===== config.mk =====
export PLATFORM = asap7
export DESIGN_NAME = seg_scan_ctrl
export DESIGN_NICKNAME = d
export VERILOG_FILES = /design/src/rtl/seg_scan_ctrl.sv
export SDC_FILE = /design/constraint.sdc
export NUM_CORES = 1
export LEC_CHECK = 0
export ABC_AREA = 1
export ABC_CLOCK_PERIOD_IN_PS = 810
export BUFFER_PORTS_ARGS = -buffer_cell BUFx3_ASAP7_75t_R
export CAP_MARGIN = 20
export CORE_MARGIN = 1.2
export CORE_UTILIZATION = 60
export CORNER = BC
export DETAILED_ROUTE_END_ITERATION = 8
export HOLD_SLACK_MARGIN = 8.0
export PLACE_DENSITY = 0.78
export SYNTH_ARGS = -nofsm -noshare
export SYNTH_HDL_FRONTEND = slang
export SYNTH_SLANG_ARGS = --single-unit

===== constraint.sdc =====
# times in ps, capacitances in fF
create_clock -name sys_clk -period 810 [get_ports sys_clk]
set_clock_uncertainty 15 [all_clocks]
set_input_delay 121.5 -clock sys_clk [delete_from_list [all_inputs] [get_ports sys_clk]]
set_output_delay 121.5 -clock sys_clk [all_outputs]
set_load 1 [all_outputs]

===== src/rtl/seg_scan_ctrl.sv =====
// Six-digit common-anode seven-segment scan controller. Frames arrive through a
// valid/ready handshake, are double-buffered, and are swapped in only at frame boundaries.
module seg_scan_ctrl #(
    parameter int DWELL_CYC = 50000,
    parameter int GUARD_CYC = 500
) (
    input  logic        sys_clk,
    input  logic        sys_rst_n,
    input  logic        upd_valid,
    output logic        upd_ready,
    input  logic [23:0] upd_data,
    input  logic [5:0]  upd_point,
    input  logic        upd_lzs,
    input  logic        disp_en,
    output logic [7:0]  seg_led,
    output logic [5:0]  seg_sel,
    output logic        frame_done
);

    localparam int MAX_CYC = (DWELL_CYC > GUARD_CYC) ? DWELL_CYC : GUARD_CYC;
    localparam int CW      = (MAX_CYC > 1) ? $clog2(MAX_CYC) : 1;
    localparam logic [CW-1:0] DWELL_LAST = CW'(DWELL_CYC - 1);
    localparam logic [CW-1:0] GUARD_LAST = (GUARD_CYC > 0) ? CW'(GUARD_CYC - 1) : '0;
    localparam logic [13:0]   BLANK      = {6'h3F, 8'hFF};

    typedef enum logic [1:0] {
        S_IDLE,
        S_GUARD,
        S_DWELL
    } state_t;

    state_t        state;
    logic [2:0]    idx;
    logic [CW-1:0] cnt;
    logic [23:0]   shd_data, act_data;
    logic [5:0]    shd_point, act_point;
    logic          shd_lzs, act_lzs;
    logic          pending;

    // Handshake: upd_valid/upd_ready both high at a rising edge moves the offered frame
    // into the shadow buffer; upd_ready stays low until that frame reaches the active buffer.
    logic        capture, boundary, transfer;
    logic        dwell_last, guard_last;
    logic [2:0]  idx_inc;
    logic [23:0] act_data_n;
    logic [5:0]  act_point_n;
    logic        act_lzs_n;

    assign dwell_last  = (cnt == DWELL_LAST);
    assign guard_last  = (cnt == GUARD_LAST);
    assign idx_inc     = (idx == 3'd5) ? 3'd0 : idx + 3'd1;
    assign capture     = upd_valid && upd_ready;
    assign boundary    = disp_en && (state == S_DWELL) && dwell_last && (idx == 3'd5);
    assign transfer    = pending && (boundary || (state == S_IDLE));
    // Lit outputs registered on a transfer edge must already reflect the incoming frame.
    assign act_data_n  = transfer ? shd_data  : act_data;
    assign act_point_n = transfer ? shd_point : act_point;
    assign act_lzs_n   = transfer ? shd_lzs   : act_lzs;

    function automatic logic [6:0] decode(input logic [3:0] v);
        logic [6:0] s;
        case (v)
            4'h0: s = 7'h40;
            4'h1: s = 7'h79;
            4'h2: s = 7'h24;
            4'h3: s = 7'h30;
            4'h4: s = 7'h19;
            4'h5: s = 7'h12;
            4'h6: s = 7'h02;
            4'h7: s = 7'h78;
            4'h8: s = 7'h00;
            4'h9: s = 7'h10;
            4'hA: s = 7'h08;
            4'hB: s = 7'h03;
            4'hC: s = 7'h46;
            4'hD: s = 7'h21;
            4'hE: s = 7'h06;
            default: s = 7'h0E;
        endcase
        return s;
    endfunction

    // Returns {seg_sel, seg_led} for digit i lit from the given frame.
    function automatic logic [13:0] drive(input logic [2:0] i, input logic [23:0] d,
                                          input logic [5:0] p, input logic z);
        logic [23:0] upper;
        logic [6:0]  seg;
        logic [5:0]  sel;
        upper = d >> {i, 2'b00};
        // A digit is a leading zero when it and every digit above it are zero.
        seg   = (z && (i != 3'd0) && (upper == 24'd0)) ? 7'h7F : decode(upper[3:0]);
        sel   = ~(6'b000001 << i);
        return {sel, ~p[i], seg};
    endfunction

    always_ff @(posedge sys_clk or negedge sys_rst_n) begin
        if (!sys_rst_n) begin
            pending   <= 1'b0;
            upd_ready <= 1'b1;
            shd_data  <= '0;
            shd_point <= '0;
            shd_lzs   <= 1'b0;
            act_data  <= '0;
            act_point <= '0;
            act_lzs   <= 1'b0;
        end else begin
            if (capture) begin
                shd_data  <= upd_data;
                shd_point <= upd_point;
                shd_lzs   <= upd_lzs;
                pending   <= 1'b1;
                upd_ready <= 1'b0;
            end else if (transfer) begin
                pending   <= 1'b0;
                upd_ready <= 1'b1;
            end
            act_data  <= act_data_n;
            act_point <= act_point_n;
            act_lzs   <= act_lzs_n;
        end
    end

    always_ff @(posedge sys_clk or negedge sys_rst_n) begin
        if (!sys_rst_n) begin
            state              <= S_IDLE;
            idx                <= 3'd0;
            cnt                <= '0;
            frame_done         <= 1'b0;
            {seg_sel, seg_led} <= BLANK;
        end else begin
            frame_done <= 1'b0;
            if (!disp_en) begin
                state              <= S_IDLE;
                idx                <= 3'd0;
                cnt                <= '0;
                {seg_sel, seg_led} <= BLANK;
            end else begin
                case (state)
                    S_IDLE: begin
                        idx <= 3'd0;
                        cnt <= '0;
                        if (GUARD_CYC == 0) begin
                            state              <= S_DWELL;
                            {seg_sel, seg_led} <= drive(3'd0, act_data_n, act_point_n, act_lzs_n);
                        end else begin
                            state              <= S_GUARD;
                            {seg_sel, seg_led} <= BLANK;
                        end
                    end
                    S_GUARD: begin
                        if (guard_last) begin
                            state              <= S_DWELL;
                            cnt                <= '0;
                            {seg_sel, seg_led} <= drive(idx, act_data_n, act_point_n, act_lzs_n);
                        end else begin
                            cnt <= cnt + 1'b1;
                        end
                    end
                    S_DWELL: begin
                        if (dwell_last) begin
                            cnt        <= '0;
                            idx        <= idx_inc;
                            frame_done <= (idx == 3'd5);
                            if (GUARD_CYC == 0) begin
                                {seg_sel, seg_led} <= drive(idx_inc, act_data_n, act_point_n, act_lzs_n);
                            end else begin
                                state              <= S_GUARD;
                                {seg_sel, seg_led} <= BLANK;
                            end
                        end else begin
                            cnt <= cnt + 1'b1;
                        end
                    end
                    default: begin
                        state              <= S_IDLE;
                        idx                <= 3'd0;
                        cnt                <= '0;
                        {seg_sel, seg_led} <= BLANK;
                    end
                endcase
            end
        end
    end

endmodule


Yosys cells after proc, flatten, opt, wreduce, memory -nomap -nowiden
Memory sizes are Yosys's and may differ from the RTL's.
Index checks and enable logic that the tools add are counted.
- bits in registers: 100
- ROM bits: 112
- input port bits: 35
- output and inout bits: 16
- logic and storage cells: 77
- memories: 1
- memory list (name ; words ; width ; rd ports ; clocked after memory_dff ; wr ports ; line ; RTL):
    (name not given) ; 16 ; 7 ; 1 ; 0 ; 0 ; 62 ; case (v)
- add/sub/neg operators: 2
- $lt $le $gt $ge: 1
- eq/ne operators: 8
- shift-type cells: 2
- mux-type cells: 33
- bitwise gates (word level): 2
- reduce and logical (&&, ||, !) cells: 14
- operators by type and width (cell ; count):
    $mux 16 ; 3
    $pmux 16 s2 ; 1
    $logic_not 24->1 ; 1
    $mux 24 ; 1
    $mux 6 ; 4
    $mux 8 ; 3
    $shr 24x5->24 ; 1
    $add 16x1->16 const B ; 1
    $eq 16x16->1 const B ; 1
    $eq 16x9->1 const B ; 1
    $pmux 8 s2 ; 1
    $pmux 6 s2 ; 1
    $mux 1 ; 9
    $mux 3 ; 3
    $logic_and 1x1->1 ; 7
    $mux 7 ; 1
    $mux 2 ; 3
    $ne 3x3->1 const B ; 2
    $not 6->6 ; 1
    $pmux 2 s3 ; 1
    $pmux 3 s2 ; 1
    $shl 1x3->6 const A ; 1
    $lt 3x4->1 const B ; 1
    $reduce_and 2->1 ; 2
    11 further kinds ; 11

Depth between registers and ports, before layout
Gate-level depths: netlist (run 1).
- depth after elaboration: 14
- depth in mapped cells: 19
- depth with buffers taken out: 18

Worst setup path after synthesis (run 1)
OpenSTA, ideal clock, no wires.
- path kind: input -> register
- start point: in disp_en
- end point: reg seg_led[1]
- setup time: 14.9 ps
- arrival time: 376.6 ps
- data required time: 780.1 ps
- setup slack: 403.4 ps
- cell stages on the path: 16
- buffers on the path: 1
- path through: AND3x1 -> NAND2x2 -> INVx2 -> AOI21x1 -> NOR2x2 -> BUFx6f -> NAND2x1 -> AOI21x1 -> NOR2x1 -> NAND2x1 -> AOI21x1 -> NOR2x1 -> AND2x2 -> AOI21x1 -> NAND2x1 -> AOI21x1
- cells in the longest elaborated chain, start to end: 13
- elaborated cells on any way between the ends: 19
- classes of those cells: eq/ne (2); shift (1); mux (6); reduce/logical (9); memory (1)
- RTL lines (item ; line ; RTL):
    start, declared ; 14 ; input logic disp_en,
    parallel branches: the longest is 13 deep, another holds $mem_v2 16x7 ; - ;
    end signal, assigned ; 144 ; {seg_sel, seg_led} <= drive(3'd0, act_data_n, act_point_n, act_lzs_n);
    end signal, assigned ; 154 ; {seg_sel, seg_led} <= drive(idx, act_data_n, act_point_n, act_lzs_n);
    end signal, assigned ; 165 ; {seg_sel, seg_led} <= drive(idx_inc, act_data_n, act_point_n, act_lzs_n);
    end, declared ; 15 ; output logic [7:0] seg_led,
Several ways; the timed one is not identified. The select of a mux whose other input is x is not followed.
A chain may end at the register's enable or synchronous reset.

Final worst setup path (run 1)
- start point: reg idx[0]
- end point: reg seg_led[1]
- cells in the longest elaborated chain, start to end: 12
- elaborated cells on any way between the ends: 16
- classes of those cells: eq/ne (1); shift (1); mux (6); reduce/logical (7); memory (1)
- RTL lines (item ; line ; RTL):
    start, declared ; 33 ; logic [2:0] idx;
    start signal, assigned ; 162 ; idx <= idx_inc;
    parallel branches: the longest is 8 deep, another holds $mem_v2 16x7 ; - ;
    $mux 7 (*) ; 91 ; seg = (z && (i != 3'd0) && (upper == 24'd0)) ? 7'h7F : decode(upper[3:0]);
    $mux 8 (*) ; 151 ; if (guard_last) begin
    $pmux 8 s2 (*) ; 138 ; case (state)
    $mux 8 (*) ; 132 ; if (!disp_en) begin
Every way passes the cells marked *. The select of a mux whose other input is x is not followed.

==> results by group, run 1 <==
Clocking
  • Post-CTS resize count: 0
  • Root buffer selected by CTS: BUFx4
  • CTS Hold Buffers Added: 0
  • CTS tree: built
  • Clock latency on the worst-skew pair: 51 ps
  • Clock Sinks: 100
  • Clock Tree Buf Depth: 2
  • Total CTS buffers: 9
  • Clock-pin slew on the worst setup and hold paths: 23 ps
  • H-tree levels: 3
  • Post-CTS Setup Bufs: 0

Worst setup path
  • Worst r2r src: idx[0]
  • Kind of end point of the critical path: register
  • Data required, critical path: 834 ps
  • Critical path data arrival time: 587 ps
  • WS Path Type: register to register
  • R2R depth: 15
  • Startpoint types: register
  • Reg2reg end: seg_led[1]
  • CP Capture Point: seg_led[1]
  • Critical Path Start: idx[0]
  • Worst-path maximum fanout: 29
  • FF-to-FF setup slack: 247 ps

Finish
  • Post-route cell area: 97.88 um^2
  • Commonest cells after routing, fill and taps aside: INVx1, DFFASRHQNx1, TIEHIx1
  • Most common cell after layout, fill and taps aside: INVx1
  • Final-layout fill cell count: 745
  • Layout cell share with drive strength beyond 1: 15.62%
  • ANT cells: 0
  • Final-stage net count: 824
  • Area grow syn2layout: 13.05%

Global routing
  • Total GRT Usage: 9.404%
  • Largest net degree at the start of global routing: 55
  • Gr ovfl total: 0
  • First-pass GRT wire length: 2.590 mm
  • Vias in the first global route: 5,502

Logic synthesis
  • Post-Syn Area: 86.58 um^2
  • FF+latch count, synth: 100
  • Area contributors post-synth: DFFASRHQNx1, NAND2x1, AO21x1
  • Post-synth cell types: 33
  • Seq/Total Area, Yosys: 43.79%
  • Synth Instances: 656
  • Largest area contributor in the netlist: DFFASRHQNx1
  • Share of the synthesized area in the top cell type: 43.79%
  • Syn avg cell area: 0.1320 um^2
  • Synth Warn #: 1

Drt
  • Total Routed Length: 1.557 mm
  • Vias: 5,972
  • Via density: 6.786
  • Detailed router's first-iteration violation count: 117
  • Drt drc: 0
  • Wire length per cell: 1.769 um
  • Post-route ant nets: 0
  • TritonRoute pass-1 iters: 4

Placement
  • Instance area after placement: 95.82 um^2
  • Worst slack, placed: 257.3 ps
  • Gpl congestion: 0.5666
  • IO Port Bufs: 50
  • Final HPWL from detailed placement: 1.152 mm

Floorplanning
  • Ports: 51
  • # rows: 43
  • Initial Util: 62.49%
  • Core Region: 138.6 um^2
  • Die ar.: 207.7 um^2
  • Die W: 14.41 um
  • Die Y: 14.41 um

Timing
  • Fin crit period: 562.9 ps
  • Peak Freq: 1.777 GHz
  • Worst-Margin Slew: 222.7 ps
  • Fin. Hold Viols: 0
  • Final hold slack: 24.91 ps
  • Tcrit/Tclk final: 69.49%
  • Max-slew violation count: 0
  • Final Worst Setup Slack: 247.2 ps
  • RSZ-0062 raised after global routing: no
  • Setup-failing EPs final: 0
  • Final setup TNS: 0 ps
  • Relative slew slack: 30.42%

Job
  • # Max-Cap Violations: 0

Status
  • Outcome: completed

Power and ir drop
  • Leakage power: 51.24 nW
  • Peak VDD IR: 0.002274 V
  • Overall power: 0.4423 mW
  • Pwr dens: 4519 nW/um^2

Hold path
  • Hold WC Path Type: register to register
==> synth_stat cells <==
| cell type | count |
|---|---|
| NOR2x2 | 2 |
| NOR2x1 | 57 |
| OR5x1 | 1 |
| AO22x1 | 3 |
| NAND3x1 | 14 |
| AO221x1 | 1 |
| AOI21x1 | 46 |
| AO32x1 | 3 |
| AND5x1 | 1 |
| AND2x2 | 25 |
| INVx3 | 2 |
| DFFASRHQNx1 | 100 |
| BUFx2 | 25 |
| NAND2x1 | 87 |
| OA21x2 | 15 |
| NOR3x1 | 2 |
| OR4x1 | 2 |
| XOR2x2 | 1 |
| OAI22x1 | 1 |
| AND3x4 | 1 |
| BUFx3 | 2 |
| OAI21x1 | 28 |
| AOI22x1 | 8 |
| BUFx4f | 1 |
| TIEHIx1 | 1 |
| AND3x1 | 47 |
| BUFx6f | 2 |
| NAND2x2 | 4 |
| INVx1 | 105 |
| OA211x2 | 1 |
| INVx2 | 4 |
| AND4x1 | 2 |
| AO21x1 | 62 |
==> report_power, final <==
part	switching (mW)	internal [mW]	total, mW
clock network	0.0708	0.0342	0.105
logic	0.119	0.0650	0.184
registers	0.0125	0.141	0.153
total	0.202	0.240	0.442
==> layer usage <==
| layer | global-route usage (%) | wire [um] | up-vias | share of wire (%) |
|---|---|---|---|---|
| M1 | - | - | 2262 | - |
| M5 | 2.027 | 36 | 0 | 2.3 |
| M6 | 0 | 0 | 0 | 0 |
| M4 | 2.886 | 160 | 41 | 10 |
| M3 | 18.69 | 774 | 363 | 50 |
| M2 | 22.42 | 586 | 3306 | 38 |
| M7 | 0 | 0 | - | 0 |
==> through the flow <==
step           std cells  util (%)
2_1_floorplan        755         -
6_report             880     70.64
4_1_cts              880     70.64
5_1_grt              880     70.64
3_3_place_gp         863     68.97
3_5_place_dp         864     69.16
==> state kept, by name (all words and copies together) (netlist names) <==
| signal | cells |
|---|---|
| cnt | 16 |
| state | 2 |
| seg_sel | 6 |
| seg_led | 8 |
| pending | 1 |
| shd_point | 6 |
| frame_done | 1 |
| act_point | 6 |
| act_lzs | 1 |
| shd_lzs | 1 |
| upd_ready | 1 |
| idx | 3 |
| act_data | 24 |
| shd_data | 24 |
==> cell families (layout without fill, tap and decap cells) <==
kind of cell           count (synthesis)  after routing  share of synthesized area [%]
flip-flops                           100            100                          43.79
other                                  1            100                        0.05052
buffers and inverters                141            180                          8.521
AND/OR/NAND/NOR                      245            245                          26.78
XOR/XNOR                               1              1                         0.1852
AO/OA/AOI/OAI                        168            168                          20.68
==> layout make-up <==
type	count	area [um^2]	area share, %
tap	86	2.508	2.562
sequential	100	37.91	38.73
timing repair buffer	53	4.811	4.916
clock inverter	7	1.137	1.162
multi-input combinational	414	41.25	42.14
inverter	111	4.972	5.080
clock buffer	9	0.9185	0.9385
tie	100	4.374	4.469
==> worst max-delay path, stage by stage, from the launching register on <==
cell,delay [ps]
DFFASRHQNx1,96
INVx3,60
AND3x4,32
NAND2x2,8
OAI21x1,95
NAND2x1,54
NAND2x1,30
AOI21x1,13
NOR2x1,10
NAND2x1,8
AOI21x1,33
NOR2x1,30
AND2x2,24
AOI21x1,10
NAND2x1,9
AOI21x1,9
==> worst min-delay path by stage <==
stage                      start           end  cells after the start
floorplan             seg_led[6]    seg_led[6]                      1
global placement      seg_sel[3]    seg_sel[3]                      1
detailed placement    seg_sel[3]    seg_sel[3]                      1
CTS                 shd_point[1]  act_point[1]                      1
global route          seg_sel[3]    seg_sel[3]                      1
finish                seg_sel[3]    seg_sel[3]                      1
No activity file was read; power rests on OpenSTA's default activity.
==> run 2: changes to the inputs <==
Settings changed: ABC_CLOCK_PERIOD_IN_PS 810 to 455, CORE_UTILIZATION 60 to 55, PLACE_DENSITY 0.78 to 0.76.
Clock period 810 ps to 455 ps, I/O delays scaled along.
==> run 2 against run 1 <==
  * Largest power group unchanged
  * Highest routed layer unchanged
  * Non-clock buffer count grew 10
  * Final cell count grew 1.6%
  * Die area grew 7.5%
  * Cell area grew 0.66%
  * Critical path type unchanged
  * First-iteration DRC count grew 11%
  * Combinational power grew 82%
==> results by group, run 2 (same netlist as run 1, synthesis figures left out) <==
Timing
  • Tcrit/Tclk final: 87.52%
  • Peak Freq: 2.511 GHz
  • RSZ-0062 raised after global routing: no
  • Relative slew slack: 39.99%
  • Fin. Hold Viols: 0
  • Setup-failing EPs final: 0
  • Max-slew violation count: 0
  • Worst-Margin Slew: 192.0 ps
  • Fin crit period: 398.2 ps
  • Final hold slack: 11.20 ps
  • Final setup TNS: 0 ps

Finish
  • Final-stage net count: 834
  • Post-route cell area: 98.52 um^2
  • Most common cell after layout, fill and taps aside: INVx1
  • ANT cells: 0
  • Layout cell share with drive strength beyond 1: 16.67%
  • Area grow syn2layout: 13.79%
  • Biggest regs: act_data x24, shd_data x24, cnt x16
  • Commonest cells after routing, fill and taps aside: INVx1, DFFASRHQNx1, TIEHIx1

Floorplanning
  • Die ar.: 223.4 um^2
  • # rows: 45
  • Die W: 14.95 um
  • Die Y: 14.95 um
  • Ports: 51
  • Initial Util: 57.12%
  • Core Region: 151.6 um^2

Placement
  • IO Port Bufs: 50
  • Final HPWL from detailed placement: 1.222 mm
  • Instance area after placement: 96.64 um^2
  • Gpl congestion: 0.5827

Drt
  • DRT M2 WL: 620 um
  • Post-route ant nets: 0
  • Detailed router's first-iteration violation count: 130
  • Via density: 6.653
  • M4 WL: 126 um
  • Highest metal used: M5
  • Wire length per cell: 1.808 um
  • Drt drc: 0
  • TritonRoute pass-1 iters: 4
  • Vias: 5,948
  • Total Routed Length: 1.616 mm
  • M3 WL post-DR: 833 um

Clocking
  • Total CTS buffers: 9
  • Clock Tree Buf Depth: 2
  • Post-CTS resize count: 0
  • H-tree levels: 3
  • Clock latency on the worst-skew pair: 50 ps
  • CTS Hold Buffers Added: 0
  • Post-CTS Setup Bufs: 0
  • Clock-pin slew on the worst setup and hold paths: 22 ps
  • Clock Sinks: 100
  • Root buffer selected by CTS: BUFx4
  • CTS tree: built

Global routing
  • Gr ovfl total: 0
  • Total GRT Usage: 9.095%
  • Largest net degree at the start of global routing: 59
  • First-pass GRT wire length: 2.694 mm
  • Vias in the first global route: 5,608

Worst setup path
  • Startpoint types: register
  • Cells along the critical path: NOR2x2 > NAND2x2 > NOR2x1 > NAND2x1 > OAI21x1 > BUFx3 > NAND3x1 > AOI21x1 > OAI21x1 > NAND2x1 > AOI21x1 > NOR2x1 > AND2x2 > AOI21x1 > NAND2x1 > AOI21x1
  • Data required, critical path: 479 ps
  • Critical-path top delay cell: DFFASRHQNx1
  • Delay-heaviest family, CP: simple AND/OR/NAND/NOR gates
  • CP most frequent cell: AOI21x1
  • Worst-path maximum fanout: 25
  • Kind of end point of the critical path: register
  • Worst path buffer plus inverter count: 1
  • WS Path Type: register to register
  • FF-to-FF setup slack: 57 ps
  • Crit-path max cell delay: 55 ps
  • Critical path data arrival time: 422 ps

Power and ir drop
  • Internal power: 0.4385 mW
  • Leakage power: 52.08 nW
  • Pwr dens: 8022 nW/um^2
  • Sequential power share: 33.6%
  • Clk network pwr share: 24.0%
  • Overall power: 0.7903 mW
  • Combinational power share: 42.4%
  • Peak VDD IR: 0.002553 V
  • Sw Ratio: 44.51%
  • Switching Power: 0.3518 mW

Status
  • Outcome: completed

Job
  • # Max-Cap Violations: 0

Hold path
  • Hold WC Path Type: primary input to asynchronous set/reset pin
==> run 2: changes by cell type in the layout (fill, tap and decap cells not counted) <==
cell and delta:
BUFx12f -1, INVx5 -2, BUFx12 +1, CKINVDCx6p67 -1, BUFx2 +2, BUFx3 +11
==> run 2: worst paths after layout <==
check | startpoint | endpoint | cells past startpoint
max in group asynchronous | sys_rst_n | seg_sel[2] | 1
min reg2reg | seg_sel[4] | seg_sel[4] | 1
min in group sys_clk | upd_point[1] | shd_point[1] | 2
max | cnt[0] | seg_led[1] | 16
min | sys_rst_n | shd_data[14] | 1
max reg2reg | cnt[0] | seg_led[1] | 16
==> run 2: area by class of cell <==
| class | count | area (um^2) |
|---|---|---|
| fillers | 849 | 53.04 |
| multi-input cells | 414 | 41.25 |
| flip-flops and latches | 100 | 37.91 |
| repair buffers | 63 | 5.511 |
| inverters | 111 | 4.972 |
| tie cells | 100 | 4.374 |
| well taps | 90 | 2.624 |
| clock buffers | 12 | 1.298 |
| clock inverters | 4 | 0.5832 |
==> run 2: routing by layer <==
| metal | GRT usage, % | up-vias |
|---|---|---|
| M1 | - | 2282 |
| M2 | 20.84 | 3325 |
| M3 | 18.97 | 306 |
| M4 | 2.272 | 35 |
| M5 | 2.149 | 0 |
| M6 | 0 | 0 |
| M7 | 0 | - |
==> run 2: through the flow <==
step / utilization [%] / std cells / worst slack [ps]
6_report: 65.00 / 894 / 56.80
5_1_grt: 65.00 / 894 / 46.33
4_1_cts: 65.00 / 894 / 63.87
3_5_place_dp: 63.76 / 878 / 55.22
3_3_place_gp: 63.76 / 878 / 63.21
2_1_floorplan: - / 755 / 101.4
==> run 2: power by group through the flow <==
stage	registers (mW)	clock network [mW]	logic [mW]
finish	0.266	0.189	0.335
detailed placement	0.274	0	0.334
CTS	0.266	0.192	0.335
global route	0.267	0.199	0.350
global placement	0.273	0	0.331
floorplan	0.271	0	0.279
==> run 3: changes to the inputs <==
Settings changed: CORE_UTILIZATION 55 to 56, CTS_BUF_LIST set to BUFx8_ASAP7_75t_R, PLACE_DENSITY 0.76 to 0.77, SETUP_SLACK_MARGIN set to 50.0.
==> run 3 against run 2 <==
  * Clock-buffer cell count stayed put
  * Combinational power is 2% higher
  * Critical path depth is 2 higher
  * Core utilization is 1.2 points higher
  * Clock power is 25% higher
  * Via count is 3.1% higher
  * Critical endpoint is now seg_led[0]
  * Largest cell class unchanged
  * Highest routed layer unchanged
==> results by group, run 3 (same netlist as run 1, synthesis figures left out) <==
Timing
  • Fin. Hold Viols: 0
  • Worst-Margin Slew: 158.2 ps
  • Tcrit/Tclk final: 85.04%
  • Final Worst Setup Slack: 68.06 ps
  • Relative slew slack: 50.57%
  • RSZ-0062 raised after global routing: no
  • Fin crit period: 386.9 ps
  • Peak Freq: 2.584 GHz
  • Final hold slack: 16.08 ps
  • Max-slew violation count: 0
  • Setup-failing EPs final: 0
  • Final setup TNS: 0 ps

Finish
  • Post-route cell area: 99.51 um^2
  • Biggest regs: act_data x24, shd_data x24, cnt x16
  • Seq. cell area: 37.91 um^2
  • Layout cell share with drive strength beyond 1: 16.73%
  • Area grow syn2layout: 14.94%
  • Final-stage net count: 837
  • ANT cells: 0
  • Area occupied by multi-input gates: 41.33 um^2
  • Post-route insts no fill: 897
  • Commonest cells after routing, fill and taps aside: INVx1, DFFASRHQNx1, TIEHIx1
  • Layout Utilization: 66.23%
  • Most common cell after layout, fill and taps aside: INVx1
  • Final-layout fill cell count: 784

Floorplanning
  • Core Region: 150.2 um^2
  • Die W: 14.83 um
  • # rows: 45
  • Ports: 51
  • Initial Util: 57.62%
  • Die ar.: 220.0 um^2
  • Die Y: 14.83 um

Worst setup path
  • Worst-path maximum fanout: 15
  • Worst path buffer plus inverter count: 6
  • CP most frequent cell: AOI21x1
  • Delay-heaviest family, CP: buffers and inverters
  • Data required, critical path: 469 ps
  • Startpoint types: register
  • Cells along the critical path: BUFx3 > INVx1 > AND3x4 > NAND2x2 > INVx2 > AOI21x1 > BUFx3 > OAI21x1 > NAND2x1 > NAND2x1 > AOI21x1 > AOI21x1 > INVx1 > NOR2x1 > INVx1 > AOI22x1 > NAND2x1 > AOI21x1
  • Kind of end point of the critical path: register
  • Crit-path max cell delay: 40 ps
  • Critical-path top delay cell: DFFASRHQNx1
  • Critical path data arrival time: 401 ps
  • WS Path Type: register to register

Drt
  • Wire length per cell: 1.819 um
  • Drt drc: 0
  • Via density: 6.836
  • Total Routed Length: 1.632 mm
  • Detailed router's first-iteration violation count: 155
  • Post-route ant nets: 0
  • Vias: 6,132
  • TritonRoute pass-1 iters: 4

Global routing
  • Vias in the first global route: 5,507
  • Largest net degree at the start of global routing: 55
  • Gr ovfl total: 0
  • First-pass GRT wire length: 2.661 mm
  • Total GRT Usage: 9.012%

Clocking
  • Clock latency on the worst-skew pair: 43 ps
  • Clock-pin slew on the worst setup and hold paths: 14 ps
  • H-tree levels: 3
  • Clock Tree Buf Depth: 2
  • CTS Hold Buffers Added: 0
  • Clock Sinks: 100
  • Total CTS buffers: 9
  • Root buffer selected by CTS: BUFx8
  • CTS tree: built

Hold path
  • Hold WC Path Type: primary input to asynchronous set/reset pin

Power and ir drop
  • Overall power: 0.8481 mW
  • Pwr dens: 8523 nW/um^2
  • Leakage power: 53.23 nW
  • Peak VDD IR: 0.003033 V

Placement
  • Gpl congestion: 0.5996
  • Final HPWL from detailed placement: 1.212 mm
  • Placed instance count: 878
  • Instance area after placement: 96.87 um^2
  • IO Port Bufs: 50
  • Worst slack, placed: 57.48 ps

Status
  • Outcome: completed

Job
  • # Max-Cap Violations: 0
-- run 3: layout make-up --
cell class,count,area share (%)
Sequential cell,100,38.10
Clock inverter,4,0.2784
Tie cell,100,4.396
Clock buffer,12,2.110
Multi-Input combinational cell,415,41.54
Inverter,111,4.996
Timing Repair Buffer,65,5.949
Tap cell,90,2.637
-- run 3: timing repair --
action	4_1_cts	5_1_grt
gates resized for setup	0	0
setup endpoints to repair	0	7
hold endpoints to repair	0	0
setup buffers	0	2
-- run 3: worst paths after layout --
check	startpoint	to	slack, ps	cells past startpoint
max	idx[2]	seg_led[0]	68	18
min in group sys_clk	upd_point[2]	shd_point[2]	21	2
min reg2reg	seg_led[6]	seg_led[6]	26	1
max in group asynchronous	sys_rst_n	act_data[23]	283	3
max reg2reg	idx[2]	seg_led[0]	68	18
min	sys_rst_n	shd_data[19]	16	1
-- run 3: per-layer routing --
| metal | wire (um) | global-route usage [%] | up-vias |
|---|---|---|---|
| M5 | 40 | 2.414 | 0 |
| M1 | - | - | 2289 |
| M6 | 0 | 0 | 0 |
| M3 | 812 | 17.97 | 404 |
| M2 | 611 | 21.19 | 3393 |
| M7 | 0 | 0 | - |
| M4 | 168 | 2.405 | 46 |
-- run 3: where the power goes --
group	total [mW]	internal (mW)	switching (mW)	leakage [nW]
Combinational	0.343	0.117	0.226	40.2
Sequential	0.267	0.253	0.0147	11.0
Clock	0.237	0.123	0.114	2.01
